<file path="src/rtl/mul_div_unit.sv">
// Iterative RV32M/RV64M multiply/divide unit: shift-add multiplier and restoring
// divider on operand magnitudes, one iteration per cycle, start/busy/done handshake.
module mul_div_unit #(
  parameter int XLEN = 32
) (
  input  logic            clk,
  input  logic            reset,
  input  logic            start,
  input  logic [2:0]      funct3,
  input  logic [XLEN-1:0] op_a,
  input  logic [XLEN-1:0] op_b,
  input  logic            flush,
  output logic            busy,
  output logic            done,
  output logic [XLEN-1:0] result,
  output logic [1:0]      dbg_state
);

  // Handshake: start is taken only in IDLE without flush; busy covers every
  // cycle from acceptance+1 through the done cycle; done pulses for one cycle
  // with result valid alongside it, and flush cancels done in that same cycle.

  typedef enum logic [1:0] {
    S_IDLE = 2'd0,
    S_CALC = 2'd1,
    S_DONE = 2'd2
  } state_e;

  localparam int CW = $clog2(XLEN + 1);
  localparam logic [CW-1:0]   CNT_INIT = CW'(XLEN);
  localparam logic [CW-1:0]   CNT_ONE  = CW'(1);
  localparam logic [XLEN-1:0] ONES     = {XLEN{1'b1}};
  localparam logic [XLEN-1:0] MIN_V    = {1'b1, {(XLEN-1){1'b0}}};

  state_e              state_q, state_d;
  logic [CW-1:0]       cnt_q, cnt_d;
  logic [2:0]          f3_q, f3_d;
  logic                sa_q, sa_d, sb_q, sb_d;
  logic [2*XLEN-1:0]   acc_q, acc_d;
  logic [XLEN-1:0]     b_q, b_d;
  logic                byp_q, byp_d;
  logic [XLEN-1:0]     byp_res_q, byp_res_d;
  logic [XLEN-1:0]     result_q, result_d;

  logic                a_signed, b_signed, a_neg, b_neg;
  logic [XLEN-1:0]     a_mag, b_mag;
  logic                is_div, div_zero, div_ovf, bypass;
  logic [XLEN-1:0]     byp_val;
  logic [XLEN:0]       mul_sum, rem_sh, div_diff;
  logic [2*XLEN-1:0]   mul_next, div_next, prod;
  logic [XLEN-1:0]     quot, rem, fin;

  // Operand decode at acceptance
  always_comb begin
    a_signed = ~funct3[0] | (funct3 == 3'b001);
    b_signed = (funct3[2] & ~funct3[0]) | (funct3[2:1] == 2'b00);
    a_neg    = a_signed & op_a[XLEN-1];
    b_neg    = b_signed & op_b[XLEN-1];
    a_mag    = a_neg ? (~op_a + 1'b1) : op_a;
    b_mag    = b_neg ? (~op_b + 1'b1) : op_b;
    is_div   = funct3[2];
    div_zero = (op_b == '0);
    div_ovf  = ~funct3[0] & (op_a == MIN_V) & (op_b == ONES);
    bypass   = is_div & (div_zero | div_ovf);
    if (div_zero) byp_val = funct3[1] ? op_a : ONES;
    else          byp_val = funct3[1] ? '0 : MIN_V;
  end

  // One iteration of each datapath; acc holds {hi, lo} for both
  always_comb begin
    mul_sum  = {1'b0, acc_q[2*XLEN-1:XLEN]} + (acc_q[0] ? {1'b0, b_q} : '0);
    mul_next = {mul_sum, acc_q[XLEN-1:1]};
    rem_sh   = acc_q[2*XLEN-1:XLEN-1];
    div_diff = rem_sh - {1'b0, b_q};
    if (div_diff[XLEN]) div_next = {rem_sh[XLEN-1:0], acc_q[XLEN-2:0], 1'b0};
    else                div_next = {div_diff[XLEN-1:0], acc_q[XLEN-2:0], 1'b1};
  end

  // Sign fix-up and result selection from the finished datapath
  always_comb begin
    prod = (sa_q ^ sb_q) ? (~acc_q + 1'b1) : acc_q;
    quot = (sa_q ^ sb_q) ? (~acc_q[XLEN-1:0] + 1'b1) : acc_q[XLEN-1:0];
    rem  = sa_q ? (~acc_q[2*XLEN-1:XLEN] + 1'b1) : acc_q[2*XLEN-1:XLEN];
    fin  = '0;
    if (byp_q) begin
      fin = byp_res_q;
    end else begin
      case (f3_q)
        3'b000:                 fin = prod[XLEN-1:0];
        3'b001, 3'b010, 3'b011: fin = prod[2*XLEN-1:XLEN];
        3'b100, 3'b101:         fin = quot;
        default:                fin = rem;
      endcase
    end
  end

  always_comb begin
    state_d   = state_q;
    cnt_d     = cnt_q;
    f3_d      = f3_q;
    sa_d      = sa_q;
    sb_d      = sb_q;
    acc_d     = acc_q;
    b_d       = b_q;
    byp_d     = byp_q;
    byp_res_d = byp_res_q;
    result_d  = result_q;
    case (state_q)
      S_IDLE: begin
        if (start && !flush) begin
          f3_d      = funct3;
          sa_d      = a_neg;
          sb_d      = b_neg;
          b_d       = b_mag;
          acc_d     = {{XLEN{1'b0}}, a_mag};
          byp_d     = bypass;
          byp_res_d = byp_val;
          if (bypass) begin
            state_d = S_DONE;
          end else begin
            cnt_d   = CNT_INIT;
            state_d = S_CALC;
          end
        end
      end
      S_CALC: begin
        if (flush) begin
          cnt_d   = '0;
          state_d = S_IDLE;
        end else begin
          acc_d = f3_q[2] ? div_next : mul_next;
          cnt_d = cnt_q - CNT_ONE;
          if (cnt_q == CNT_ONE) state_d = S_DONE;
        end
      end
      S_DONE: begin
        if (!flush) result_d = fin;
        state_d = S_IDLE;
      end
      default: state_d = S_IDLE;
    endcase
  end

  always_ff @(posedge clk) begin
    if (reset) begin
      state_q   <= S_IDLE;
      cnt_q     <= '0;
      f3_q      <= '0;
      sa_q      <= 1'b0;
      sb_q      <= 1'b0;
      acc_q     <= '0;
      b_q       <= '0;
      byp_q     <= 1'b0;
      byp_res_q <= '0;
      result_q  <= '0;
    end else begin
      state_q   <= state_d;
      cnt_q     <= cnt_d;
      f3_q      <= f3_d;
      sa_q      <= sa_d;
      sb_q      <= sb_d;
      acc_q     <= acc_d;
      b_q       <= b_d;
      byp_q     <= byp_d;
      byp_res_q <= byp_res_d;
      result_q  <= result_d;
    end
  end

  // The fresh value is visible during the done cycle itself
  assign busy      = (state_q != S_IDLE);
  assign done      = (state_q == S_DONE) && !flush;
  assign result    = done ? fin : result_q;
  assign dbg_state = state_q;

endmodule

</file>
<file path="config.mk">
export PLATFORM = ihp-sg13g2
export DESIGN_NAME = mul_div_unit
export DESIGN_NICKNAME = d
export VERILOG_FILES = /design/src/rtl/mul_div_unit.sv
export SDC_FILE = /design/constraint.sdc
export NUM_CORES = 1
export LEC_CHECK = 0
export BUFFER_PORTS_ARGS = -buffer_cell sg13g2_buf_4
export CAP_MARGIN = 10
export CORE_MARGIN = 20
export CORE_UTILIZATION = 25
export DETAILED_ROUTE_END_ITERATION = 8
export GPL_TIMING_DRIVEN = 1
export PLACE_DENSITY = 0.51
export SYNTH_ARGS = -nofsm -noshare
export SYNTH_HDL_FRONTEND = slang
export SYNTH_SLANG_ARGS = --single-unit
</file>
<file path="constraint.sdc">
create_clock -name clk -period 2.9 [get_ports clk]
set_clock_uncertainty 0.15 [all_clocks]
set_input_delay 0.29 -clock clk [delete_from_list [all_inputs] [get_ports clk]]
set_output_delay 0.29 -clock clk [all_outputs]
set_load 0.05 [all_outputs]
</file>
Word level (Yosys, flattened, before mapping)
Cells that the tools add are included.
Storage, ports and cells
  bits in registers: 174
  bits of input ports: 71
  output and inout port bits: 36
  logic and storage cells: 92
Operators by class
  add/sub/neg operators: 8
  equal/unequal tests: 15
  muxes and demuxes: 26
  bitwise gates (word level): 17
  reduce and logical (&&, ||, !) cells: 16
Operators by type and width (number)
  2-to-1 mux 32 bit: 10
  2-to-1 mux 64 bit: 5
  adder 32 x 1 -> 32 bit (second input constant): 4
  NOT 32 bit: 4
  one-hot mux 64 bit (2 select lines): 1
  one-hot mux 32 bit (3 select lines): 1
  adder 64 x 1 -> 64 bit (second input constant): 1
  == test 32 bit (second input constant): 2
  NOT 64 bit: 1
  adder 32 x 32 -> 33 bit: 1
  subtractor 33 x 32 -> 33 bit: 1
  zero test 32 bit: 1
  2-to-1 mux 6 bit: 3
  one-hot mux 6 bit (2 select lines): 1
  2-to-1 mux 2 bit: 4
  bitwise AND 1 bit: 6
  == test 3 x 1 -> 1 bit (second input constant): 2
  == test 3 x 2 -> 1 bit (second input constant): 2
  == test 3 bit (second input constant): 2
  == test 6 x 1 -> 1 bit (second input constant): 1
  != test 2 bit (second input constant): 3
  AND reduction 2 bit: 3
  AND reduction 3 bit: 2
  subtractor 6 x 1 -> 6 bit (second input constant): 1
  other kinds (14): 20

Logic depth before layout (Yosys ltp)
  depth in word-level cells: 8
  gate-level depth with buffers: 23
  depth with buffers taken out: 16

Worst setup path before layout
No wires, ideal clock.
  kind: register to register
  start point: register acc_q[0]
  end point: register result_q[20]
  library setup time: 0.122 ns
  data arrival time: 3.154 ns
  data required time: 2.628 ns
  path slack: -0.526 ns
  cell stages (with the launch flop): 22
  buffers on the path: 6
  clock period less this slack: 3.426 ns
  cell sequence: dfrbpq_1 > buf_8 > or4_1 > buf_4 > nor4_2 > and4_1 > buf_2 > nand4_1 > nor4_2 > nand4_1 > buf_2 > nor4_2 > and2_1 > buf_8 > nand2_2 > buf_2 > nor2_2 > nand3_1 > o21ai_1 > nand2_1 > a221oi_1 > and2_1
On the way
  word-level cells in the longest chain between the ends: 5
  elaborated cells on any way between the ends: 8
  classes of those cells: add/sub (2); mux (4); bitwise (2)
RTL lines
  start, declared: RTL line 39  | logic [2*XLEN-1:0] acc_q, acc_d;
  start signal, assigned: RTL line 151  | acc_q <= '0;
  start signal, assigned: RTL line 162  | acc_q <= acc_d;
  NOT 64 bit or NOT 32 bit (tied branches): RTL line 81, 82
  adder 64 x 1 -> 64 bit or adder 32 x 1 -> 32 bit (tied branches): RTL line 81, 82
  2-to-1 mux 64 bit or 2-to-1 mux 32 bit (tied branches): RTL line 81, 82
  one-hot mux 32 bit (3 select lines) *: RTL line 88  | case (f3_q)
  2-to-1 mux 32 bit *: RTL line 85  | if (byp_q) begin
  end signal, assigned: RTL line 166  | result_q <= result_d;
  end, declared: RTL line 43  | logic [XLEN-1:0] result_q, result_d;
Every way passes the cells marked *; elsewhere a longest branch is shown, timed or not.
A chain may end at the register's enable or synchronous reset.

Worst setup path in the final report
  start point: register acc_q[2]
  end point: output port result[23]
On the way
  word-level cells in the longest chain between the ends: 6
  elaborated cells on any way between the ends: 9
  classes of those cells: add/sub (2); mux (5); bitwise (2)
RTL lines
  NOT 64 bit or NOT 32 bit (tied branches): RTL line 81, 82
  adder 64 x 1 -> 64 bit or adder 32 x 1 -> 32 bit (tied branches): RTL line 81, 82
  2-to-1 mux 64 bit or 2-to-1 mux 32 bit (tied branches): RTL line 81, 82
  one-hot mux 32 bit (3 select lines) *: RTL line 88
  2-to-1 mux 32 bit *: RTL line 85
  2-to-1 mux 32 bit *: RTL line 173  | assign result = done ? fin : result_q;
  end, declared: RTL line 15  | output logic [XLEN-1:0] result,
Marks and branches as above.

==> reports/results.ini <==
[sta]
drv_fanout=1
slew_viol_final=0
setup_viol=54
max_clock_freq_mhz=285
timing.setup.tns_ps=-17460
hold_viol_final=0
post-route-min-period_ps=3510
slew_headroom=0.782
setup_slack_ps=-608
grt_setup_unrepaired=yes
min_period_over_period=1.21
tightest_slew_ps=548

[final_layout]
final_layout_size_suffix_gt1_frac=0.113
n_fill_cell=8467
antennaDiodeCount=0
num-nets-final=3319
area_delta_synth_final_pct=27.6

[logic_synthesis]
synthCells=2597
yosys.cell_types.count=35
synthFlopType=dfrbpq_1
synth.avg_cell_area_um2=12.0
seq_area_frac_synth=0.273
synth_commonest_cells=354 x nor2_1, 293 x buf_1, 242 x o21ai_1, 237 x nand2_1
synth_largest_area_cell=dfrbpq_1
synth_area_leaders=dfrbpq_1 27%, xnor2_1 8.7%, nor2_1 8.2%
synth.most_common_cell=nor2_1
synth_top_area_frac=0.273
synth_seq_cells=174
yosysWarnings=1
syn_area_um2=31300

[place]
io_buffers=106
hpwl_um=78900
finalWeightedCongestion=0.494
place_ws_ps=-363

[routing]
drt_pass1_iterations=5
via_per_inst=6.01
drt_wl_total_um=96400
vias=19590
ant_nets=0
drc_errors=0
post_drt_wl_per_cell_um=29.6
drtIter0Drc=1209

[grt]
grt_pass1_vias=19540
grt_max_degree=17
grt_pass1_wl_um=143000
grt_overflow=0
grt_usage=0.0807
grt_antenna_before_repair=0

[min_path]
hp-class=input pin to register
hold_start=op_a[31]
hold_depth=3
holdPathEnd=acc_q[31]

[floorplanning]
die_w_um=394
start_util=0.255
coreArea_um2=123000
die_height_um=394
pin_count=107
dieArea_um2=155000
tap_cells=0
rows=92

[clock_tree]
cts.sinks=174
clk_latency_ps=320
cts.htree.levels=5
path_clk_slew_ps=20
cts_tree=built
cts_root_buffer=buf_16
cts_made_buffers=49
cts_max_path_buffers=3

[power_and_ir_drop]
power_w=0.00799
p_leak_nw=5340
ir_drop_mv=7.08
powerDensity_nw_per_um2=200

[worst_setup_path]
reg2reg_slack_ps=-540
cp_common_cell=nor4_2
crit_path_cell_trace=or4_1 > nor4_2 > and4_1 > nand4_1 > nor4_2 > nand4_1 > buf_2 > nor4_2 > and2_1 > nand2_2 > nor2_2 > buf_1 > nand3_1 > buf_2 > nor4_2 > a21oi_1 > o21ai_1 > and2_2 > buf_8
setup.worst_path.start_class=register
cp.depth=19
rr_startpoint=acc_q[2]
r2r-end=result_q[22]
slowest_stage=or4_1
reg2reg_depth=28
required_ps=2460
path_class=register to output pin
cp_top_family=simple AND/OR/NAND/NOR gates
path_buf_inv=4
path_max_fanout=3
cp.arrival_ps=3070
cp-end-kind=output pin
cp_slowest_stage_delay_ps=240

[run_status]
violations=max-fanout violations, negative setup slack
outcome=finished with violations

[job]
maxCapViolCount=0

[metrics by stage]
| stage | hold WS [ps] | util | area [um2] | std cells |
|---|---|---|---|---|
| after floorplan | 131 | - | 32700 | 2770 |
| after global placement | 145 | 0.292 | 35800 | 3090 |
| after detailed placement | 152 | 0.292 | 35800 | 3090 |
| after CTS | 2.41 | 0.320 | 39300 | 3249 |
| after global routing | 43.2 | 0.325 | 39900 | 3260 |
| final | 62.4 | 0.325 | 39900 | 3260 |
[placed cells by master, fill, tap and decap left out, types with 7 or more instances in the layout]
cell type / n
a21oi_2: 13
a22oi_1: 75
xor2_1: 58
nand2b_1: 42
nand3_1: 59
nor2_2: 33
nand2_2: 9
dlygate4sd3_1: 9
mux2_1: 14
nor3_1: 114
buf_4: 107
a21oi_1: 175
nor3_2: 17
dfrbpq_2: 10
and3_1: 11
xnor2_1: 188
or3_1: 11
a21o_1: 30
buf_8: 37
or2_1: 25
a221oi_1: 82
dfrbpq_1: 164
buf_16: 52
tiehi: 174
nor2b_1: 53
and4_1: 10
nand4_1: 41
inv_1: 121
buf_2: 63
nor4_1: 22
and2_1: 52
nor2_1: 327
or4_1: 7
buf_1: 543
nand3b_1: 11
nand2_1: 230
nor4_2: 21
o21ai_1: 242
[cells by family (layout without fill, tap and decap cells)]
kind of cell	Yosys count	after routing	share of synthesized area
and+or+nand+nor	1099	1099	0.301
AOI/OAI and AO/OA	619	619	0.202
buffers and inverters	444	934	0.102
xor gates and xnor gates	246	246	0.114
DFF	174	174	0.273
muxes	14	14	0.00812
other	1	174	0.000232
[area by class of cell]
cell class                 instances  area (um2)  area share
multi-input combinational       1978       20000       0.501
sequential                       174        8540       0.214
timing repair buffer             762        7220       0.181
clock buffer                      49        2220      0.0557
tie                              174        1260      0.0316
inverter                         109         597      0.0150
clock inverter                    14        76.2     0.00191
[state kept, by name, summed over array words and instances (netlist names)]
| signal | cells |
|---|---|
| sb_q | 1 |
| b_q | 32 |
| cnt_q | 6 |
| byp_res_q | 32 |
| byp_q | 1 |
| acc_q | 64 |
| dbg_state | 2 |
| f3_q | 3 |
| sa_q | 1 |
| result_q | 32 |
[tightest hold or removal path: stages]
cell	delay, ps
buf_4	80
nand3_1	40
a221oi_1	60
[power by group]
| group | internal, W | switching (W) | total, W |
|---|---|---|---|
| clock network | 0.00246 | 0.00103 | 0.00350 |
| registers | 0.00335 | 0.0000603 | 0.00341 |
| logic | 0.000435 | 0.000651 | 0.00109 |
[repair_timing]
item / in CTS / in global routing
hold buffers: 9 / 0
resized for setup: 62 / 88
endpoints found under the hold margin: 9 / 0
setup buffers: 91 / 31
endpoints found under the setup margin: 83 / 109
pin swaps: 65 / 75
[how the worst max path moves through the flow]
stage          slack (ps)            to     start
6_report             -610    result[23]  acc_q[2]
5_1_grt              -820    result[24]  acc_q[1]
4_1_cts              -640    result[21]  acc_q[3]
3_5_place_dp         -360    result[24]  acc_q[0]
3_3_place_gp         -270    result[24]  acc_q[0]
2_1_floorplan        -430  result_q[20]  acc_q[0]
[routing by layer]
| metal | track usage | wire length, um | vias up |
|---|---|---|---|
| Metal4 | 0.00723 | 6090 | 2 |
| Metal3 | 0.126 | 41600 | 604 |
| Metal1 | - | - | 10030 |
| Metal2 | 0.197 | 48800 | 8954 |
| Metal5 | 0 | 6 | - |
(Power assumes the default switching activity.)
